The PDK used here is ASAP7 with modified .lib files: the timing, capacitance and power values were changed, while the .lef, .gds and wire RC files are unchanged. All results below are for the modified .lib, and differ from what the original PDK gives.

`src/rtl/pdm_demod.sv`:
```
// PDM-to-PCM demodulator: counts ones over a 2^DECIM_LOG2-sample window, scales
// and saturates the count, then smooths it with a 2^AVG_LOG2-window moving average.
module pdm_demod #(
   parameter int unsigned WIDTH      = 10,
   parameter int unsigned DECIM_LOG2 = 10,
   parameter int unsigned AVG_LOG2   = 2
) (
   input  logic             clk,
   input  logic             rst,
   input  logic             en,
   input  logic             din,
   output logic [WIDTH-1:0] dout,
   output logic             valid
);

   localparam int unsigned M    = 1 << AVG_LOG2;
   localparam int unsigned SUMW = WIDTH + AVG_LOG2;
   localparam int unsigned PW   = AVG_LOG2 + 1;
   localparam int unsigned SCW  = ((DECIM_LOG2 >= WIDTH) ? DECIM_LOG2 : WIDTH) + 1;
   localparam int unsigned SHR  = (DECIM_LOG2 >= WIDTH) ? (DECIM_LOG2 - WIDTH) : 0;
   localparam int unsigned SHL  = (DECIM_LOG2 >= WIDTH) ? 0 : (WIDTH - DECIM_LOG2);

   logic [DECIM_LOG2-1:0] wcnt;
   logic [DECIM_LOG2:0]   acc;
   logic [WIDTH-1:0]      raw_q;
   logic                  raw_stb;
   logic [WIDTH-1:0]      hist [M];
   logic [SUMW-1:0]       sum;
   logic                  primed;
   logic [PW-1:0]         pcnt;

   logic [DECIM_LOG2:0]   raw_c;
   logic [SCW-1:0]        scaled_c;
   logic [WIDTH-1:0]      sat_c;
   logic [SUMW-1:0]       sum_next_c;

   // Window total, rescale to WIDTH bits and clamp the all-ones case (N -> 2^WIDTH).
   always_comb begin
      raw_c      = acc + (DECIM_LOG2 + 1)'(din);
      scaled_c   = (SCW'(raw_c) >> SHR) << SHL;
      sat_c      = (|scaled_c[SCW-1:WIDTH]) ? '1 : scaled_c[WIDTH-1:0];
      sum_next_c = sum + SUMW'(raw_q) - SUMW'(hist[M-1]);
   end

   always_ff @(posedge clk) begin
      if (rst) begin
         wcnt    <= '0;
         acc     <= '0;
         raw_q   <= '0;
         raw_stb <= 1'b0;
         for (int i = 0; i < int'(M); i++) hist[i] <= '0;
         sum     <= '0;
         primed  <= 1'b0;
         pcnt    <= '0;
         dout    <= '0;
         valid   <= 1'b0;
      end else begin
         raw_stb <= 1'b0;
         valid   <= 1'b0;

         // Stage 1: decimation window
         if (en) begin
            wcnt <= wcnt + 1'b1;
            if (&wcnt) begin
               acc     <= '0;
               raw_q   <= sat_c;
               raw_stb <= 1'b1;
            end else begin
               acc <= raw_c;
            end
         end

         // Stage 2: moving average; history keeps filling while unprimed
         if (raw_stb) begin
            hist[0] <= raw_q;
            for (int i = 1; i < int'(M); i++) hist[i] <= hist[i-1];
            sum <= sum_next_c;
            if (primed || (pcnt == PW'(M - 1))) begin
               primed <= 1'b1;
               valid  <= 1'b1;
               dout   <= WIDTH'(sum_next_c >> AVG_LOG2);
            end else begin
               pcnt <= pcnt + 1'b1;
            end
         end
      end
   end

endmodule

```
`config.mk`:
```
export PLATFORM = asap7
export DESIGN_NAME = pdm_demod
export DESIGN_NICKNAME = d
export VERILOG_FILES = /design/src/rtl/pdm_demod.sv
export SDC_FILE = /design/constraint.sdc
export NUM_CORES = 1
export LEC_CHECK = 0
export ABC_AREA = 1
export BC_NLDM_LIB_FILES = /design/modified/asap7sc7p5t_AO_RVT_FF_nldm_211120.lib /design/modified/asap7sc7p5t_INVBUF_RVT_FF_nldm_220122.lib /design/modified/asap7sc7p5t_OA_RVT_FF_nldm_211120.lib /design/modified/asap7sc7p5t_SIMPLE_RVT_FF_nldm_211120.lib /design/modified/asap7sc7p5t_SEQ_RVT_FF_nldm_220123.lib
export BUFFER_PORTS_ARGS = -buffer_cell BUFx4_ASAP7_75t_R
export CAP_MARGIN = 15
export CORE_ASPECT_RATIO = 1.1
export CORE_MARGIN = 0.5
export CORE_UTILIZATION = 40
export CORNER = BC
export CTS_CLUSTER_DIAMETER = 50
export CTS_CLUSTER_SIZE = 30
export DETAILED_ROUTE_END_ITERATION = 8
export PLACE_DENSITY_LB_ADDON = 0.3
export SLEW_MARGIN = 30
export SYNTH_ARGS = -nofsm -noshare
export SYNTH_HDL_FRONTEND = slang
export SYNTH_SLANG_ARGS = --single-unit
```
`constraint.sdc`:
```
# times in ps, capacitances in fF
create_clock -name clk -period 272 [get_ports clk]
set_clock_uncertainty 15 [all_clocks]
set_input_delay 54.4 -clock clk [delete_from_list [all_inputs] [get_ports clk]]
set_output_delay 54.4 -clock clk [all_outputs]
set_load 2 [all_outputs]
```
`asap7_excerpts/config.mk`:
```
# From asap7/config.mk (excerpt)
# A value set with ?= is a default, which the design's own settings replace.
export DONT_USE_CELLS          = *x1p*_ASAP7* *xp*_ASAP7*
export DONT_USE_CELLS          += SDF* ICG*
export IO_PLACER_H             ?= M4
export IO_PLACER_V             ?= M5
export MIN_ROUTING_LAYER       ?= M2
export MIN_CLK_ROUTING_LAYER   ?= M4
export MAX_ROUTING_LAYER       ?= M7
```
`asap7_excerpts/tech.lef`:
```
# From asap7/lef/asap7_tech_1x_201209.lef (excerpt)
LAYER M2
  TYPE ROUTING ;
  DIRECTION HORIZONTAL ;
  WIDTH 0.018 ;
  PITCH 0.045 0.036 ;
END M2
LAYER M3
  TYPE ROUTING ;
  DIRECTION VERTICAL ;
  PITCH 0.036 ;
  WIDTH 0.018 ;
END M3
LAYER M4
  TYPE ROUTING ;
  DIRECTION HORIZONTAL ;
  PITCH 0.048 ;
  WIDTH 0.024 ;
END M4
LAYER M5
  TYPE ROUTING ;
  DIRECTION VERTICAL ;
  PITCH 0.048 ;
  WIDTH 0.024 ;
END M5
LAYER M6
  TYPE ROUTING ;
  DIRECTION HORIZONTAL ;
  PITCH 0.064 ;
  WIDTH 0.032 ;
END M6
LAYER M7
  TYPE ROUTING ;
  DIRECTION VERTICAL ;
  PITCH 0.064 ;
  WIDTH 0.032 ;
  TYPE ROUTING ;
  DIRECTION VERTICAL ;
END M7
# From asap7/lef/asap7sc7p5t_28_R_1x_220121a.lef (excerpt)
SITE asap7sc7p5t
  CLASS CORE ;
  SIZE 0.054 BY 0.270 ;
END asap7sc7p5t
```
`asap7_excerpts/setRC.tcl`:
```
# From asap7/setRC.tcl (excerpt)
# Resistance in kohm and capacitance in fF, per um of wire. Final timing uses extracted values instead.
set_layer_rc -layer M2 -resistance 4.62311E-02 -capacitance 1.84542E-01
set_layer_rc -layer M3 -resistance 3.63251E-02 -capacitance 1.53955E-01
set_layer_rc -layer M4 -resistance 2.03083E-02 -capacitance 1.89434E-01
set_layer_rc -layer M5 -resistance 1.93005E-02 -capacitance 1.71593E-01
set_layer_rc -layer M6 -resistance 1.18619E-02 -capacitance 1.76146E-01
set_layer_rc -layer M7 -resistance 1.25311E-02 -capacitance 1.47030E-01
set_wire_rc -signal -resistance 3.23151E-02 -capacitance 1.73323E-01
set_wire_rc -clock -resistance 5.13971E-02 -capacitance 1.44549E-01
```
`asap7_excerpts/modified/cells.lib`:
```
/* modified .lib: these are not the original PDK's values */
/* Excerpt of the modified library that the flow read. Cells: for some kinds of gate, the type with
   the most instances after synthesis (run 1). It also covers part of the worst setup path after
   layout (run 1). Delay tables are given for some arcs of that path, cut to the rows and columns
   near its slews and loads. Where several tables fit an arc's edges, the slowest sets its delay;
   tables that set no delay on this path are left out. Further tables are examples, with their first
   few index points only. Units and nominal conditions, the same in each file, are given once. Other
   cells, attributes and tables are omitted. */
/* /design/modified/asap7sc7p5t_AO_RVT_FF_nldm_211120.lib (modified) */
library (asap7sc7p5t_AO_RVT_FF_nldm_211120) {
  delay_model : table_lookup;
  capacitive_load_unit (1,ff);
  leakage_power_unit : "1pW";
  time_unit : "1ps";
  voltage_unit : "1V";
  nom_voltage : 0.77;
  lu_table_template (delay_template_7x7_x1) {
    variable_1 : input_net_transition;
    variable_2 : total_output_net_capacitance;
  }
  power_lut_template (power_template_7x7_x1) {
    variable_1 : input_transition_time;
    variable_2 : total_output_net_capacitance;
  }
  cell (AO21x1_ASAP7_75t_R) {
    area : 0.08748;
    pin (Y) {
      direction : output;
      function : "(A1 * A2) + (B)";
      max_capacitance : 46.08;
      timing () {
        related_pin : "A1";
        timing_sense : positive_unate;
        timing_type : combinational;
        cell_fall (delay_template_7x7_x1) {
          index_1 ("5, 10, 20");
          index_2 ("0.72, 1.44");
          values ( \
            "9.8374, 11.3444", \
            "10.8672, 12.3733", \
            "12.8519, 14.3703" \
          );
        }
      }
    }
    pin (A1) {
      direction : input;
      capacitance : 0.74401;
    }
    pin (A2) {
      direction : input;
      capacitance : 0.761008;
    }
    pin (B) {
      direction : input;
      capacitance : 0.761356;
    }
  }
  cell (AOI21x1_ASAP7_75t_R) {
    area : 0.11664;
    leakage_power () {
      value : 235.914;
    }
    pin (Y) {
      direction : output;
      function : "(!A1 * !B) + (!A2 * !B)";
      max_capacitance : 23.04;
      internal_power () {
        related_pin : "B";
        when : "(!A1 * !A2)";
        rise_power (power_template_7x7_x1) {
          index_1 ("5, 10, 20");
          index_2 ("0.36, 0.72");
          values ( \
            "0.3248, 0.329582", \
            "0.319334, 0.321987", \
            "0.323579, 0.324528" \
          );
        }
      }
    }
    pin (A1) {
      direction : input;
      capacitance : 1.48775;
    }
    pin (A2) {
      direction : input;
      capacitance : 1.30772;
    }
    pin (B) {
      direction : input;
      capacitance : 1.48994;
    }
  }
}
/* /design/modified/asap7sc7p5t_INVBUF_RVT_FF_nldm_220122.lib (modified) */
library (asap7sc7p5t_INVBUF_RVT_FF_nldm_211120) {
  lu_table_template (delay_template_7x7_x1) {
    variable_1 : input_net_transition;
    variable_2 : total_output_net_capacitance;
  }
  cell (BUFx2_ASAP7_75t_R) {
    area : 0.0729;
    leakage_power () {
      value : 172.218;
    }
    pin (Y) {
      direction : output;
      function : "A";
      max_capacitance : 92.16;
      timing () {
        related_pin : "A";
        timing_sense : positive_unate;
        timing_type : combinational;
        cell_rise (delay_template_7x7_x1) {
          index_1 ("5, 10, 20");
          index_2 ("1.44, 2.88");
          values ( \
            "11.9347, 14.0856", \
            "13.3688, 15.5142", \
            "15.9102, 18.0422" \
          );
        }
      }
    }
    pin (A) {
      direction : input;
      capacitance : 0.588583;
    }
  }
  cell (INVx1_ASAP7_75t_R) {
    area : 0.04374;
    leakage_power () {
      value : 54.1429;
    }
    pin (Y) {
      direction : output;
      function : "!A";
      max_capacitance : 46.08;
      timing () {
        related_pin : "A";
        timing_sense : negative_unate;
        timing_type : combinational;
        cell_rise (delay_template_7x7_x1) {
          index_1 ("10, 20, 40");
          index_2 ("0.72, 1.44, 2.88, 5.76");
          values ( \
            "6.61307, 8.77241, 12.5882, 20.1878", \
            "8.68634, 11.5546, 16.0743, 23.6779", \
            "11.5826, 15.3862, 21.4407, 30.6086" \
          );
        }
      }
    }
    pin (A) {
      direction : input;
      capacitance : 0.875156;
    }
  }
}
/* /design/modified/asap7sc7p5t_OA_RVT_FF_nldm_211120.lib (modified) */
library (asap7sc7p5t_OA_RVT_FF_nldm_211120) {
  lu_table_template (delay_template_7x7_x1) {
    variable_1 : input_net_transition;
    variable_2 : total_output_net_capacitance;
  }
  power_lut_template (power_template_7x7_x1) {
    variable_1 : input_transition_time;
    variable_2 : total_output_net_capacitance;
  }
  cell (OAI22x1_ASAP7_75t_R) {
    area : 0.1458;
    leakage_power () {
      value : 192.125;
    }
    pin (Y) {
      direction : output;
      function : "(!A1 * !A2) + (!B1 * !B2)";
      max_capacitance : 46.08;
      timing () {
        related_pin : "A1";
        timing_sense : negative_unate;
        timing_type : combinational;
        when : "(!A2 * B1 * !B2)";
        cell_rise (delay_template_7x7_x1) {
          index_1 ("5, 10");
          index_2 ("0.72, 1.44");
          values ( \
            "5.11614, 6.48319", \
            "5.87167, 7.23472" \
          );
        }
      }
      internal_power () {
        related_pin : "B2";
        when : "(!A1 * A2 * !B1)";
        rise_power (power_template_7x7_x1) {
          index_1 ("5, 10");
          index_2 ("0.72, 1.44");
          values ( \
            "0.54946, 0.550919", \
            "0.540045, 0.540495" \
          );
        }
      }
    }
    pin (A1) {
      direction : input;
      capacitance : 1.56891;
    }
    pin (A2) {
      direction : input;
      capacitance : 1.7491;
    }
    pin (B1) {
      direction : input;
      capacitance : 1.44675;
    }
    pin (B2) {
      direction : input;
      capacitance : 1.63653;
    }
  }
}
/* /design/modified/asap7sc7p5t_SIMPLE_RVT_FF_nldm_211120.lib (modified) */
library (asap7sc7p5t_SIMPLE_RVT_FF_nldm_250407) {
  lu_table_template (delay_template_7x7) {
    variable_1 : input_net_transition;
    variable_2 : total_output_net_capacitance;
  }
  cell (AND2x2_ASAP7_75t_R) {
    area : 0.08748;
    cell_leakage_power : 153.534;
    leakage_power () {
      value : 153.534;
    }
    pin (Y) {
      direction : output;
      function : "(A * B)";
      max_capacitance : 92.16;
      timing () {
        related_pin : "A";
        timing_sense : positive_unate;
        timing_type : combinational;
        cell_rise (delay_template_7x7) {
          index_1 ("5, 10");
          index_2 ("1.44, 2.88, 5.76");
          values ( \
            "14.5132, 16.9983, 21.2851", \
            "15.4819, 17.9646, 22.2458" \
          );
        }
      }
    }
    pin (A) {
      direction : input;
      capacitance : 0.593803;
    }
    pin (B) {
      direction : input;
      capacitance : 0.605862;
    }
  }
  cell (FAx1_ASAP7_75t_R) {
    area : 0.20412;
    cell_leakage_power : 321.4;
    leakage_power () {
      value : 321.4;
    }
    pin (CON) {
      direction : output;
      function : "(!A * !B) + (!A * !CI) + (!B * !CI)";
      max_capacitance : 46.08;
      timing () {
        related_pin : "CI";
        timing_sense : negative_unate;
        timing_type : combinational;
        when : "(A * !B)";
        cell_fall (delay_template_7x7) {
          index_1 ("20, 40");
          index_2 ("0.72, 1.44");
          values ( \
            "16.2659, 19.6163", \
            "20.4122, 24.8287" \
          );
        }
      }
    }
    pin (SN) {
      direction : output;
      function : "(A * B * !CI) + (A * !B * CI) + (!A * B * CI) + (!A * !B * !CI)";
      max_capacitance : 46.08;
    }
    pin (A) {
      direction : input;
      capacitance : 2.24761;
    }
    pin (B) {
      direction : input;
      capacitance : 2.46618;
    }
    pin (CI) {
      direction : input;
      capacitance : 1.81642;
    }
  }
  cell (NAND2x1_ASAP7_75t_R) {
    area : 0.08748;
    cell_leakage_power : 108.804;
    leakage_power () {
      value : 108.804;
    }
    pin (Y) {
      direction : output;
      function : "(!A) + (!B)";
      max_capacitance : 46.08;
      timing () {
        related_pin : "A";
        timing_sense : negative_unate;
        timing_type : combinational;
        cell_rise (delay_template_7x7) {
          index_1 ("5, 10");
          index_2 ("0.72, 1.44");
          values ( \
            "5.89375, 7.41547", \
            "7.13942, 8.67023" \
          );
        }
      }
    }
    pin (A) {
      direction : input;
      capacitance : 1.15451;
    }
    pin (B) {
      direction : input;
      capacitance : 1.15619;
    }
  }
  cell (NOR2x1_ASAP7_75t_R) {
    area : 0.08748;
    cell_leakage_power : 64.2221;
    leakage_power () {
      value : 64.2221;
    }
    pin (Y) {
      direction : output;
      function : "(!A * !B)";
      max_capacitance : 46.08;
      timing () {
        related_pin : "B";
        timing_sense : negative_unate;
        timing_type : combinational;
        cell_fall (delay_template_7x7) {
          index_1 ("5, 10, 20, 40");
          index_2 ("0.72, 1.44, 2.88, 5.76");
          values ( \
            "5.70694, 7.5121, 10.9504, 17.6406", \
            "7.0228, 8.9816, 12.4534, 19.1861", \
            "8.72219, 11.3122, 15.4542, 22.2862", \
            "11.005, 14.3717, 19.8073, 28.2686" \
          );
        }
      }
    }
    pin (A) {
      direction : input;
      capacitance : 1.14391;
    }
    pin (B) {
      direction : input;
      capacitance : 1.1594;
    }
  }
  cell (OR2x2_ASAP7_75t_R) {
    area : 0.08748;
    cell_leakage_power : 245.638;
    leakage_power () {
      value : 245.638;
    }
    pin (Y) {
      direction : output;
      function : "(A) + (B)";
      max_capacitance : 92.16;
      timing () {
        related_pin : "A";
        timing_sense : positive_unate;
        timing_type : combinational;
        cell_rise (delay_template_7x7) {
          index_1 ("5, 10");
          index_2 ("1.44, 2.88, 5.76");
          values ( \
            "13.5695, 15.807, 19.7515", \
            "15.0522, 17.2839, 21.2357" \
          );
        }
      }
    }
    pin (A) {
      direction : input;
      capacitance : 0.597084;
    }
    pin (B) {
      direction : input;
      capacitance : 0.594924;
    }
  }
  cell (XOR2x2_ASAP7_75t_R) {
    area : 0.16038;
    cell_leakage_power : 312.286;
    leakage_power () {
      value : 312.286;
    }
    pin (Y) {
      direction : output;
      function : "(A * !B) + (!A * B)";
      max_capacitance : 92.16;
      timing () {
        related_pin : "A";
        timing_sense : positive_unate;
        timing_type : combinational;
        when : "!B";
        cell_fall (delay_template_7x7) {
          index_1 ("5, 10, 20");
          index_2 ("2.88, 5.76");
          values ( \
            "13.649, 16.3607", \
            "14.6304, 17.3409", \
            "16.6608, 19.3695" \
          );
        }
      }
    }
    pin (A) {
      direction : input;
      capacitance : 1.13524;
    }
    pin (B) {
      direction : input;
      capacitance : 1.23318;
    }
  }
}
/* /design/modified/asap7sc7p5t_SEQ_RVT_FF_nldm_220123.lib (modified) */
library (asap7sc7p5t_SEQ_RVT_FF_nldm_220123) {
  lu_table_template (delay_template_7x7) {
    variable_1 : input_net_transition;
    variable_2 : total_output_net_capacitance;
  }
  power_lut_template (passive_power_template_7x1) {
    variable_1 : input_transition_time;
  }
  cell (DFFHQNx1_ASAP7_75t_R) {
    area : 0.2916;
    leakage_power () {
      value : 207.963;
    }
    pin (QN) {
      direction : output;
      function : "IQN";
      max_capacitance : 46.08;
      timing () {
        related_pin : "CLK";
        timing_sense : non_unate;
        timing_type : rising_edge;
        cell_fall (delay_template_7x7) {
          index_1 ("20, 40, 80");
          index_2 ("1.44, 2.88, 5.76");
          values ( \
            "37.2308, 42.5986, 50.8401", \
            "40.8775, 46.2441, 54.4854", \
            "45.6892, 51.0528, 59.3015" \
          );
        }
      }
    }
    pin (CLK) {
      direction : input;
      capacitance : 0.52201;
      internal_power () {
        when : "(!D * !QN)";
        fall_power (passive_power_template_7x1) {
          index_1 ("5, 10");
          values ( \
            "0.649645, 0.644401" \
          );
        }
      }
    }
    pin (D) {
      direction : input;
      capacitance : 0.62135;
    }
    ff (IQN,IQNN) {
      clocked_on : "CLK";
      next_state : "!D";
    }
  }
}
```
(results with the modified .lib)
**Word level (Yosys, flattened, before mapping)**

Memories as Yosys holds them, arrays and structs flattened.
Index checks and enable logic that the tools add are counted.

- Register bits after elaboration: 59
- Latch bits: 0
- RAM bits: 40
- Bits in read-only memories: 0
- Input bits: 4
- Output and inout port bits: 11
- Word-level logic and storage cells: 43
- Memories kept: 1

Memory list:

| memory | depth | width | rd ports | clocked after memory_dff | wr ports | line | source |
|---|---|---|---|---|---|---|---|
| hist | 4 | 10 | 4 | 0 | 4 | 27 | `logic [WIDTH-1:0] hist [M];` |

- Add/subtract/negate cells: 5
- $mul: 0
- Div/mod/pow operators: 0
- $lt $le $gt $ge: 0
- Eq/ne operators: 1
- Shifts and indexed selects: 0
- Mux-type cells: 13
- Bitwise logic cells: 7
- Reductions and logical operators: 7

Operators by type and width:

| cell | number |
|---|---|
| $mux W10 | 5 |
| $add A12 B10 Y12 | 1 |
| $sub A12 B10 Y12 | 1 |
| $add A11 B1 Y11 | 1 |
| $mux W11 | 1 |
| $reduce_and A11 Y1 | 1 |
| $add A10 B1 Y10 const B | 1 |
| $reduce_and A10 Y1 | 1 |
| $mux W1 | 7 |
| $or A1 B1 Y1 | 4 |
| $reduce_and A2 Y1 | 2 |
| $reduce_or A2 Y1 | 2 |
| $add A3 B1 Y3 const B | 1 |
| $eq A3 B2 Y1 const B | 1 |
| $not A1 Y1 | 3 |
| $logic_or A1 B1 Y1 | 1 |

**Longest topological paths before layout**

Gate-level depths: netlist (run 1).

- Depth in word-level cells: 4
- Mapped depth: 12
- Gate-level depth less buffers: 12

**Worst setup path before layout (run 1)**

OpenSTA, ideal clock, no wires.

- Path kind: reg-to-reg
- From: register raw_q[1]
- To: register dout[6]
- Arrival: 223.9 ps
- Required time: 242.9 ps
- Slack: 18.9 ps
- Cell stages (with the launch flop): 12
- Buffers on the path: 0
- Period minus slack after synthesis: 253.1 ps
- Cell sequence: DFFHQNx1 > FAx1 > INVx1 > FAx1 > INVx1 > OA211x2 > NOR2x1 > AOI21x1 > NOR2x1 > AO21x1 > XOR2x2 > AOI21x1

- Longest elaborated chain between the ends: 2

Ends and longest elaborated chain:

| item | line | source |
|---|---|---|
| from (decl) | 25 | `logic [WIDTH-1:0] raw_q;` |
| from (signal assigned) | 66 | `raw_q <= sat_c;` |
| $add A12 B10 Y12 | 42 | `sum_next_c = sum + SUMW'(raw_q) - SUMW'(hist[M-1]);` |
| $sub A12 B10 Y12 | 42 |  |
| to (signal assigned) | 81 | `dout <= WIDTH'(sum_next_c >> AVG_LOG2);` |
| to (decl) | 12 | `output logic [WIDTH-1:0] dout,` |

Every way passes these cells.
A chain may end at the register's enable or synchronous reset.

**Final worst setup path (run 1)**

- From: register raw_q[1]
- To: register sum[8]

- Longest elaborated chain between the ends: 2

Ends and longest elaborated chain:

| item | line | source |
|---|---|---|
| $add A12 B10 Y12 | 42 |  |
| $sub A12 B10 Y12 | 42 |  |
| to (signal assigned) | 77 | `sum <= sum_next_c;` |
| to (decl) | 28 | `logic [SUMW-1:0] sum;` |

Every way passes these cells.

**Use of the excerpt's cells after synthesis (run 1)**

Instances and area:

| library cell | number | area of all instances (µm²) |
|---|---|---|
| DFFHQNx1 | 99 | 28.868 |
| INVx1 | 70 | 3.062 |
| NAND2x1 | 34 | 2.974 |
| NOR2x1 | 32 | 2.799 |
| AOI21x1 | 31 | 3.616 |
| AO21x1 | 31 | 2.712 |
| OAI22x1 | 29 | 4.228 |
| XOR2x2 | 18 | 2.887 |
| BUFx2 | 14 | 1.021 |
| FAx1 | 10 | 2.041 |
| AND2x2 | 10 | 0.875 |
| OR2x2 | 7 | 0.612 |
| other types (25) | 91 | 11.795 |
| total | 476 | 67.491 |

**Slew, load and delay along the final worst setup path (run 1)**

With extracted wires. A load is pins plus wire; the timer also models wire resistance, so a delay can differ from the table's value at that load.

- Path kind: reg-to-reg
- Clock arrival at the launching flip-flop: 45.4 ps

Arc by arc:

| library cell | pins | edges | wire delay to the input (ps) | input slew (ps) | fanout | load (fF) | cell delay (ps) |
|---|---|---|---|---|---|---|---|
| DFFHQNx1 | CLK to QN | rise to fall | 0.0 | 20.5 | 2 | 3.29 | 43.7 |
| FAx1 | B to CON | fall to rise | 0.2 | 25.4 | 3 | 3.58 | 38.1 |
| FAx1 | CON to SN | rise to fall | 0.0 | 59.7 | 1 | 1.00 | 18.3 |
| INVx1 | A to Y | fall to rise | 0.0 | 26.6 | 3 | 3.77 | 20.2 |
| FAx1 | CI to CON | rise to fall | 0.3 | 28.4 | 1 | 1.03 | 19.7 |
| INVx1 | A to Y | fall to rise | 0.1 | 25.5 | 2 | 2.06 | 14.7 |
| OA211x2 | A2 to Y | rise to rise | 0.1 | 18.7 | 1 | 1.27 | 15.3 |
| NOR2x1 | B to Y | rise to fall | 0.1 | 6.8 | 2 | 2.53 | 10.6 |
| AOI21x1 | A2 to Y | fall to rise | 0.1 | 19.9 | 3 | 3.92 | 13.2 |
| NOR2x1 | B to Y | rise to fall | 0.5 | 20.4 | 1 | 0.82 | 9.1 |
| AO21x1 | A1 to Y | fall to fall | 0.1 | 10.0 | 1 | 1.24 | 11.9 |
| XOR2x2 | A to Y | fall to fall | 0.1 | 6.7 | 2 | 3.13 | 14.1 |
| OAI22x1 | A1 to Y | fall to rise | 0.2 | 8.5 | 1 | 0.71 | 5.6 |

- Arrival: 282.0 ps
- Required time: 293.3 ps
- Slack: 11.3 ps

(results with the modified .lib)
==> results of run 1 <==
-- flip-flops by register name, summed over array words and instances (netlist names), 3 cells and up --
register  cells
raw_q        10
acc          11
wcnt         10
dout         10
pcnt          3
hist         40
sum          12
-- stage by stage --
| step | power, µW | worst slack, ps | instance area, µm² | utilization |
|---|---|---|---|---|
| floorplan | 536 | 18.9 | 67.5 | - |
| global placement | 539 | 15.4 | 71.3 | 0.429 |
| detailed placement | 539 | 9.84 | 71.3 | 0.429 |
| CTS | 854 | 9.58 | 73.2 | 0.441 |
| global route | 871 | 0.835 | 73.3 | 0.441 |
| finish | 848 | 11.3 | 73.3 | 0.441 |
-- cells in the mapped netlist, drive strengths merged --
cell	instances
MAJ	1
OA21	18
NAND3	3
OR4	2
AO32	1
AND2	11
AND3	6
NAND2	37
AO21	31
FA	10
AO22	22
OAI22	29
OA211	2
NOR3	2
INV	73
BUF	19
OR2	10
OAI21	3
AOI21	31
OR5	2
XNOR2	9
NOR2	36
XOR2	18
AOI211	1
DFFHQN	99
-- path summary, 6_finish.rpt --
check                                    to  depth (start not counted)
worst max register to register       sum[8]                         11
worst min-delay path                wcnt[1]                          2
worst max-delay path                 sum[8]                         11
worst min register to register  hist[0][13]                          1
-- repair_timing --
| action | CTS | global route |
|---|---|---|
| hold buffers | 0 | 0 |
| setup buffers | 0 | 1 |
| setup endpoints to repair | 0 | 1 |
-- per-layer routing --
metal  GRT usage  up-vias  part of all wire
M2         0.163     2053              0.47
M7             0        -                 0
M1             -     1574                 -
M6             0        0                 0
M5        0.0292        0             0.031
M3         0.125       89              0.47
M4        0.0132       24             0.032
-- critical path: stages (launching register included) --
cell      delay [ps]
DFFHQNx1          44
FAx1              56
INVx1             20
FAx1              20
INVx1             15
OA211x2           15
NOR2x1            11
AOI21x1           13
NOR2x1             9
AO21x1            12
XOR2x2            14
OAI22x1            6
-- layout make-up --
| class | count | area (µm²) |
|---|---|---|
| fillers | 819 | 92.9 |
| flip-flops and latches | 99 | 28.9 |
| repair buffers | 29 | 2.74 |
| well taps | 100 | 2.92 |
| clock buffers | 11 | 1.56 |
| multi-input cells | 285 | 33.7 |
| inverters | 73 | 3.25 |
| clock inverters | 5 | 0.321 |
-- power breakdown --
part           leakage [µW]  switching, µW  internal, µW
clock network       0.00297            196           133
logic                0.0584           22.0          8.35
registers            0.0225           2.17           486
total                0.0839            220           627
-- cells by family (layout without fill, tap and decap cells) --
| group | after synthesis | count (layout) | share of synthesized area |
|---|---|---|---|
| xor gates and xnor gates | 27 | 27 | 0.0642 |
| adders and majority gates | 11 | 11 | 0.0322 |
| and+or+nand+nor | 109 | 109 | 0.163 |
| AOI/OAI and AO/OA | 138 | 138 | 0.239 |
| buffers and inverters | 92 | 118 | 0.0737 |
| DFF | 99 | 99 | 0.428 |
==> summary.txt, run 1 <==
Cells and area
  • Net count, final: just over 500
  • Number of antenna diodes: 0
  • Most frequent cells in the layout: DFFHQNx1, INVx1, NAND2x1
  • Number of non-filler instances in the completed layout: ~600
  • Fraction of final layout cells sized beyond drive strength 1: 0.253
  • Area added between synthesis and finish: 8.62%
  • Leading cell type in the layout, fill and taps excluded: DFFHQNx1

Routing
  • Detail Route M3 WL: roughly 460 µm
  • Final antenna-violating net count: 0
  • M2 Routed Length: between 400 and 500 µm
  • Routed wire length: about 980 µm
  • Vias per Instance: ~6.2
  • Average wire per cell in the routed design: 1.63 µm
  • Total via count after detailed routing: approximately 3,700
  • Initial DRC count: between 70 and 80
  • Remaining DRCs: 0
  • First-pass DRT Iterations: 2
  • Total M4 wirelength after detailed routing: between 30 and 40 µm

Yosys
  • Sequential cell area fraction in the yosys report: 0.428
  • Library cells used by synthesis: 37
  • Fraction of post-synthesis cell area in the top cell type by area: 0.428
  • Cell accounting for the most synthesized area: DFFHQNx1
  • Top area cells in the synthesized netlist: DFFHQNx1, OAI22x1, AOI21x1
  • Mapped Avg Cell Area: ~0.14 µm²
  • Netlist area before placement: between 60 and 70 µm²
  • Post-Syn Nets: roughly 500
  • Post-synthesis sequential element count: 99
  • Yosys warns: 1
  • Cell count after synthesis: around 480

Clocking
  • Total clock buffers created by CTS: 9
  • CTS tree: built
  • Clock root buffer master: BUFx4
  • Clock-pin slew on the worst setup and hold paths: 22 ps
  • TritonCTS Sinks: 99
  • Number of H-tree levels: 3
  • Largest buffer count on any clock path: 2
  • CTS-repair resized insts: 0
  • Insertion delay of the later-clocked pin in the worst-skew pair: 46 ps

STA
  • Sum Neg Setup Slack: 0 ps
  • Number of pins exceeding their max-slew limit in the final report: 0
  • Final worst path period need: between 200 and 300 ps
  • Upper clock frequency limit: 3840 MHz
  • Final hold slack: around 6.4 ps
  • Setup repair after global routing missed its margin: no
  • Final period util: 0.958
  • Transition time of the tightest slew-check pin: approximately 88 ps
  • Final hold violations: 0
  • Headroom to the max-slew limit: 0.725
  • Setup-violating endpoint count in the final report: 0

Pwr
  • Worst vdd ir: 3130 µV
  • Leakage: between 0.08 and 0.09 µW
  • Pwr dens: between 10,000 and 15,000 nW/µm²

Worst setup path
  • Arrival time of the worst setup path: around 280 ps
  • Capturing element type of the critical path: flip-flop
  • Minimum setup slack among reg-to-reg paths: about 11 ps
  • Crit start category: flip-flop
  • Required time of the critical path: 293 ps
  • Worst Path Max Fanout: 3
  • Reg-to-reg critical path startpoint: raw_q[1]
  • Worst setup path class: flip-flop to flip-flop
  • Beginning of the critical path: raw_q[1]

Placed design
  • Number of I/O port buffers: 14
  • Total instance count after detailed placement: between 500 and 600
  • Hpwl dp: around 710 µm
  • Gp weighted congestion: 0.520

Min path
  • Launch point of the worst hold path: rst
  • Hold/Removal Path Class: input pin to flip-flop

Die
  • I/O pin count: 15
  • Effective utilization at floorplan: 0.406
  • Placement Rows: 50
  • Die Outline Area: 196 µm²
  • Height of the chip: around 15 µm
  • Width of the die: 13.4 µm
  • Core Region: roughly 170 µm²

Global routing
  • Aggregate global routing overflow: 0
  • First-pass GRT wire length: 1680 µm
  • Total GRT Usage: 0.0672
  • Pin count of the biggest net entering global routing: 28
  • Vias in the first global route: around 3,700

Outcome
  • Status: finished clean

Job
  • Max_cap viols: 0
No activity file was read; power rests on OpenSTA's default activity.
==> inputs of run 2 (changes only) <==
--- a/config.mk
+++ b/config.mk
@@ -17,6 +17,7 @@
 export CTS_CLUSTER_SIZE = 30
 export DETAILED_ROUTE_END_ITERATION = 8
 export PLACE_DENSITY_LB_ADDON = 0.3
+export SETUP_SLACK_MARGIN = 15.0
 export SLEW_MARGIN = 30
 export SYNTH_ARGS = -nofsm -noshare
 export SYNTH_HDL_FRONTEND = slang
(results with the modified .lib)
==> summary.txt, run 2 (same netlist as run 1, synthesis figures left out) <==
Worst setup path
  • Arrival time of the worst setup path: 274 ps (-8 ps)
  • Buf+Inv Stages, Crit Path: 2 (unchanged)
  • Reg2reg end: sum[8]
  • Required time of the critical path: 293 ps (about the same)
  • R2r worst-path depth: 11 (unchanged)
  • Critical Path Max Stage Delay: 55 ps (about the same)
  • Minimum setup slack among reg-to-reg paths: 19 ps (+8 ps)
  • Crit start category: flip-flop
  • Worst Path Max Fanout: 3 (unchanged)
  • Reg-to-reg critical path startpoint: sum[1]
  • Dominant delay contributor by cell family on the critical path: adder cells
  • Capturing element type of the critical path: flip-flop
  • Critical-path top delay cell: FAx1
  • Worst setup path class: flip-flop to flip-flop
  • Critical path cell sequence: FAx1 > INVx1 > FAx1 > INVx1 > OA211x2 > NOR2x2 > AOI21x1 > NOR2x1 > AO21x1 > XOR2x2 > OAI22x1

Routing
  • Total via count after detailed routing: 3,796 (+1.5%)
  • Detail Route M3 WL: 464 µm (+0.87%)
  • Final antenna-violating net count: 0 (unchanged)
  • Routed wire length: 983 µm (+0.20%)
  • First-pass DRT Iterations: 2 (unchanged)
  • Topmost layer with routed signal wires: M5
  • Initial DRC count: 86 (+12%)
  • M2 Routed Length: 454 µm (-0.66%)
  • Total M4 wirelength after detailed routing: 33 µm (+6.5%)
  • Average wire per cell in the routed design: 1.62 µm (-0.78%)
  • Remaining DRCs: 0 (unchanged)
  • Vias per Instance: 6.24 (+0.50%)

Global routing
  • Total GRT Usage: 0.0672 (about the same)
  • Aggregate global routing overflow: 0 (unchanged)
  • First-pass GRT wire length: 1680 µm (unchanged)
  • Pin count of the biggest net entering global routing: 28 (unchanged)
  • Vias in the first global route: 3,662 (+0.11%)

Pwr
  • Logic pwr share: 0.036 (about the same)
  • Switching part of the total: 0.260 (+0.000409)
  • Clock Power Share: 0.388 (about the same)
  • Worst vdd ir: 3130 µV (-0.25%)
  • Sequential cell fraction of total power: 0.576 (about the same)
  • P_int: 627 µW (about the same)
  • Pwr dens: 11,500 nW/µm² (-0.73%)
  • P_sw: 221 µW (+0.21%)
  • Leakage: 0.0855 µW (+2.0%)

Placed design
  • Gp weighted congestion: 0.520 (unchanged)
  • Number of I/O port buffers: 14 (unchanged)
  • Hpwl dp: 714 µm (unchanged)
  • Area post-placement: 71.3 µm² (unchanged)

Die
  • Die Outline Area: 196 µm² (unchanged)
  • Height of the chip: 14.6 µm (unchanged)
  • Core Region: 166 µm² (unchanged)
  • Effective utilization at floorplan: 0.406 (unchanged)
  • I/O pin count: 15 (unchanged)
  • Placement Rows: 50 (unchanged)
  • Width of the die: 13.4 µm (unchanged)

Cells and area
  • Register with the highest flop count: hist
  • Fill cell instance count of the final layout: 817 (-0.24%)
  • Most frequent cells in the layout: DFFHQNx1, INVx1, NAND2x1
  • Leading cell type in the layout, fill and taps excluded: DFFHQNx1
  • Final design instance area without fill: 73.9 µm² (+0.80%)
  • Fraction of final layout cells sized beyond drive strength 1: 0.264 (+0.0108)
  • FF+latch area: 28.9 µm² (unchanged)
  • Area added between synthesis and finish: 9.48%
  • Number of antenna diodes: 0 (unchanged)
  • Registers with the highest flip-flop counts: hist x40, sum x12, acc x11
  • Number of flip-flops under the largest register name: 40 (unchanged)
  • Multi-input combinational cell area: 33.7 µm² (+0.17%)
  • Net count, final: 517 (+1.2%)

STA
  • Final hold violations: 0 (unchanged)
  • Upper clock frequency limit: 3950 MHz (+3.1%)
  • Setup repair after global routing missed its margin: yes
  • Transition time of the tightest slew-check pin: 77.0 ps (-11.0 ps)
  • Headroom to the max-slew limit: 0.759 (+0.0343)
  • Setup-violating endpoint count in the final report: 0 (unchanged)
  • Final period util: 0.930 (-0.0284)
  • Final worst path period need: 253 ps (-7.73 ps)
  • Sum Neg Setup Slack: 0 ps (unchanged)
  • Number of pins exceeding their max-slew limit in the final report: 0 (unchanged)

Clocking
  • Insertion delay of the later-clocked pin in the worst-skew pair: 47 ps (about the same)
  • Clock-pin slew on the worst setup and hold paths: 22 ps (about the same)
  • Largest buffer count on any clock path: 2 (unchanged)
  • Total clock buffers created by CTS: 9 (unchanged)
  • Number of H-tree levels: 3 (unchanged)
  • TritonCTS Sinks: 99 (unchanged)
  • CTS tree: built
  • Post-cts hold buffer count: 0 (unchanged)
  • Clock root buffer master: BUFx4

Min path
  • Number of cells on the worst hold path: 2 (unchanged)
  • Launch point of the worst hold path: rst
  • Hold/Removal Path Class: input pin to flip-flop
  • Hold worst-path end: wcnt[1]

Outcome
  • Status: finished clean

Job
  • Max_cap viols: 0 (unchanged)
## run 2: layer usage
| metal | GRT usage | vias up |
|---|---|---|
| M6 | 0 | 0 |
| M1 | - | 1587 |
| M4 | 0.0132 | 24 |
| M3 | 0.125 | 95 |
| M7 | 0 | - |
| M5 | 0.0292 | 0 |
| M2 | 0.163 | 2090 |
## run 2: worst max-delay path by stage
| stage | startpoint | to | slack, ps | depth (start not counted) |
|---|---|---|---|---|
| 3_5_place_dp | sum[1] | dout[6] | 10 | 11 |
| 6_report | sum[1] | sum[8] | 19 | 11 |
| 3_3_place_gp | sum[1] | dout[6] | 15 | 11 |
| 4_1_cts | raw_q[1] | sum[8] | 18 | 11 |
| 5_1_grt | sum[1] | sum[8] | 9 | 11 |
| 2_1_floorplan | raw_q[1] | dout[6] | 19 | 11 |
## run 2: layout make-up
type / instances / area share
Clock buffer: 11 / 0.0211
Timing Repair Buffer: 35 / 0.0442
Inverter: 73 / 0.0440
Tap cell: 100 / 0.0395
Multi-Input combinational cell: 285 / 0.456
Sequential cell: 99 / 0.391
Clock inverter: 5 / 0.00434
## run 2: power by group through the flow
stage / logic [µW] / clock network [µW] / registers, µW
2_1_floorplan: 27.7 / 0 / 508
3_3_place_gp: 30.6 / 0 / 508
3_5_place_dp: 30.8 / 0 / 508
4_1_cts: 30.8 / 334 / 489
5_1_grt: 32.0 / 350 / 488
6_report: 30.4 / 329 / 488
## run 2: worst reg2reg max path: stages, from the launching register on
cell and delay, ps:
DFFHQNx1 44, FAx1 56, INVx1 18, FAx1 17, INVx1 15, OA211x2 17, NOR2x2 9, AOI21x1 12
NOR2x1 9, AO21x1 12, XOR2x2 14, OAI22x1 6
## run 2: through the flow
step | utilization | worst slack (ps) | instances | total power [µW] | hold WS [ps]
5_1_grt | 0.445 | 8.65 | 608 | 871 | 3.68
2_1_floorplan | - | 18.9 | 476 | 536 | 15.8
3_3_place_gp | 0.429 | 15.4 | 585 | 539 | 16.5
6_report | 0.445 | 19.1 | 608 | 848 | 6.43
4_1_cts | 0.442 | 17.5 | 603 | 854 | 4.59
3_5_place_dp | 0.429 | 9.84 | 585 | 539 | 16.5
## run 2: timing repair
action                     in CTS  in global routing
cloned                          0                  0
setup buffers                   2                  5
pin swaps                       1                  6
gates resized for setup         0                  1
setup endpoints to repair       3                  8
==> inputs of run 3 (changes only) <==
--- a/config.mk
+++ b/config.mk
@@ -9,7 +9,7 @@
 export BC_NLDM_LIB_FILES = /design/modified/asap7sc7p5t_AO_RVT_FF_nldm_211120.lib /design/modified/asap7sc7p5t_INVBUF_RVT_FF_nldm_220122.lib /design/modified/asap7sc7p5t_OA_RVT_FF_nldm_211120.lib /design/modified/asap7sc7p5t_SIMPLE_RVT_FF_nldm_211120.lib /design/modified/asap7sc7p5t_SEQ_RVT_FF_nldm_220123.lib
 export BUFFER_PORTS_ARGS = -buffer_cell BUFx4_ASAP7_75t_R
 export CAP_MARGIN = 15
-export CORE_ASPECT_RATIO = 1.1
+export CORE_ASPECT_RATIO = 0.7
 export CORE_MARGIN = 0.5
 export CORE_UTILIZATION = 40
 export CORNER = BC
(results with the modified .lib)
==> summary.txt, run 3 (same netlist as run 1, synthesis figures left out) <==
Outcome
  • Status: finished clean

Cells and area
  • Most frequent cells in the layout: DFFHQNx1, INVx1, NAND2x1
  • Number of flip-flops under the largest register name: 40 (unchanged)
  • Fraction of final layout cells sized beyond drive strength 1: 0.244 (-0.0198)
  • Net count, final: 505 (-2.3%)
  • Leading cell type in the layout, fill and taps excluded: DFFHQNx1
  • Number of antenna diodes: 0 (unchanged)
  • Area added between synthesis and finish: 6.35%
  • Register with the highest flop count: hist
  • Util after Layout: 0.430 (-0.0142)
  • Registers with the highest flip-flop counts: hist x40, sum x12, acc x11

Clocking
  • TritonCTS Sinks: 99 (unchanged)
  • Total clock buffers created by CTS: 9 (unchanged)
  • Largest buffer count on any clock path: 2 (unchanged)
  • Clock-pin slew on the worst setup and hold paths: 19 ps (-3 ps)
  • CTS-repair resized insts: 0 (unchanged)
  • Insertion delay of the later-clocked pin in the worst-skew pair: 47 ps (about the same)
  • Number of H-tree levels: 3 (unchanged)
  • CTS tree: built
  • Clock root buffer master: BUFx4

Worst setup path
  • Arrival time of the worst setup path: 267 ps (-7 ps)
  • Worst setup path class: flip-flop to flip-flop
  • Capturing element type of the critical path: flip-flop
  • Worst Path Max Fanout: 3 (unchanged)
  • Crit start category: flip-flop
  • Required time of the critical path: 293 ps (about the same)

Routing
  • Final antenna-violating net count: 0 (unchanged)
  • Total via count after detailed routing: 3,790 (-0.16%)
  • Remaining DRCs: 0 (unchanged)
  • First-pass DRT Iterations: 4 (+2)
  • Average wire per cell in the routed design: 1.83 µm (+13%)
  • Routed wire length: 1060 µm (+7.3%)
  • Vias per Instance: 6.58 (+5.4%)
  • Initial DRC count: 69 (-20%)

Global routing
  • Aggregate global routing overflow: 0 (unchanged)
  • First-pass GRT wire length: 1740 µm (+3.6%)
  • Total GRT Usage: 0.0710 (+0.00372)
  • Pin count of the biggest net entering global routing: 30 (+7.1%)
  • Vias in the first global route: 3,629 (-0.90%)

Die
  • Effective utilization at floorplan: 0.405 (-0.00142)
  • Die Outline Area: 196 µm² (+0.19%)
  • I/O pin count: 15 (unchanged)
  • Placement Rows: 40 (-20%)
  • Core Region: 167 µm² (+0.35%)
  • Width of the die: 16.5 µm (+23%)
  • Height of the chip: 11.9 µm (-19%)

STA
  • Transition time of the tightest slew-check pin: 146 ps (+69.2 ps)
  • Upper clock frequency limit: 4060 MHz (+2.7%)
  • Final worst path period need: 246 ps (-6.56 ps)
  • Setup repair after global routing missed its margin: no
  • Final hold slack: 13.5 ps (+7.07 ps)
  • Number of pins exceeding their max-slew limit in the final report: 0 (unchanged)
  • Final period util: 0.906 (-0.0241)
  • Sum Neg Setup Slack: 0 ps (unchanged)
  • Headroom to the max-slew limit: 0.543 (-0.216)
  • Setup-violating endpoint count in the final report: 0 (unchanged)
  • Final hold violations: 0 (unchanged)

Placed design
  • Gp weighted congestion: 0.541 (+4.1%)
  • Number of I/O port buffers: 14 (unchanged)
  • Hpwl dp: 772 µm (+8.2%)

Job
  • Max_cap viols: 0 (unchanged)

Pwr
  • Worst vdd ir: 3490 µV (+12%)
  • Leakage: 0.0814 µW (-4.8%)
  • Pwr dens: 10,900 nW/µm² (-4.7%)

Min path
  • Hold/Removal Path Class: input pin to flip-flop
==> run 3: cell types whose count changed in the layout (fill, tap and decap cells not counted), sizes merged <==
cell and delta:
INV +1, BUF -13
==> run 3: critical path: stages (launching register included) <==
cell and delay (ps):
DFFHQNx1 49, FAx1 58, NOR2x1 19, NOR2x1 16, AND2x2 19, NAND2x1 8, AND2x2 17, OA21x2 12
XNOR2x2 18, OAI22x1 6
==> run 3: final timing paths <==
check        cells past startpoint           to  slack [ps]        start
max                              9       sum[9]          26     raw_q[3]
min                              2      raw_stb          13          rst
min reg2reg                      1  hist[0][15]          16  hist[0][15]
max reg2reg                      9       sum[9]          26     raw_q[3]
==> run 3: final cells by class <==
cell class              count  area, µm²
clock buffers              10      0.991
multi-input cells         285       33.7
well taps                  80       2.33
fillers                   769       95.0
flip-flops and latches     99       28.9
repair buffers             23       2.33
inverters                  73       3.25
clock inverters             6      0.350
==> run 3: through the flow <==
| stage | setup WS (ps) | total power, µW | std cells | instance area [µm²] |
|---|---|---|---|---|
| floorplan | 18.9 | 536 | 476 | 67.5 |
| global placement | 15.9 | 539 | 558 | 70.3 |
| detailed placement | 12.2 | 539 | 558 | 70.3 |
| CTS | 16.2 | 791 | 575 | 71.7 |
| global route | 16.3 | 807 | 576 | 71.8 |
| finish | 25.6 | 785 | 576 | 71.8 |
==> run 3: repair_timing <==
item | CTS | global route
setup buffers | 1 | 1
endpoints found under the setup margin | 1 | 5
hold endpoints to repair | 0 | 0
pin swaps | 1 | 1
hold buffers | 0 | 0
==> run 3: metal layers <==
metal | up-vias | GRT usage | wire (µm)
M2 | 2107 | 0.180 | 500
M7 | - | 0 | 0
M5 | 0 | 0.0170 | 15
M4 | 9 | 0.0225 | 56
M6 | 0 | 0 | 0
M1 | 1562 | - | -
M3 | 112 | 0.129 | 482
==> run 3: power breakdown <==
part | internal [µW] | total, µW | switching, µW
registers | 487 | 489 | 2.19
logic | 8.33 | 30.6 | 22.2
clock network | 80.3 | 266 | 186
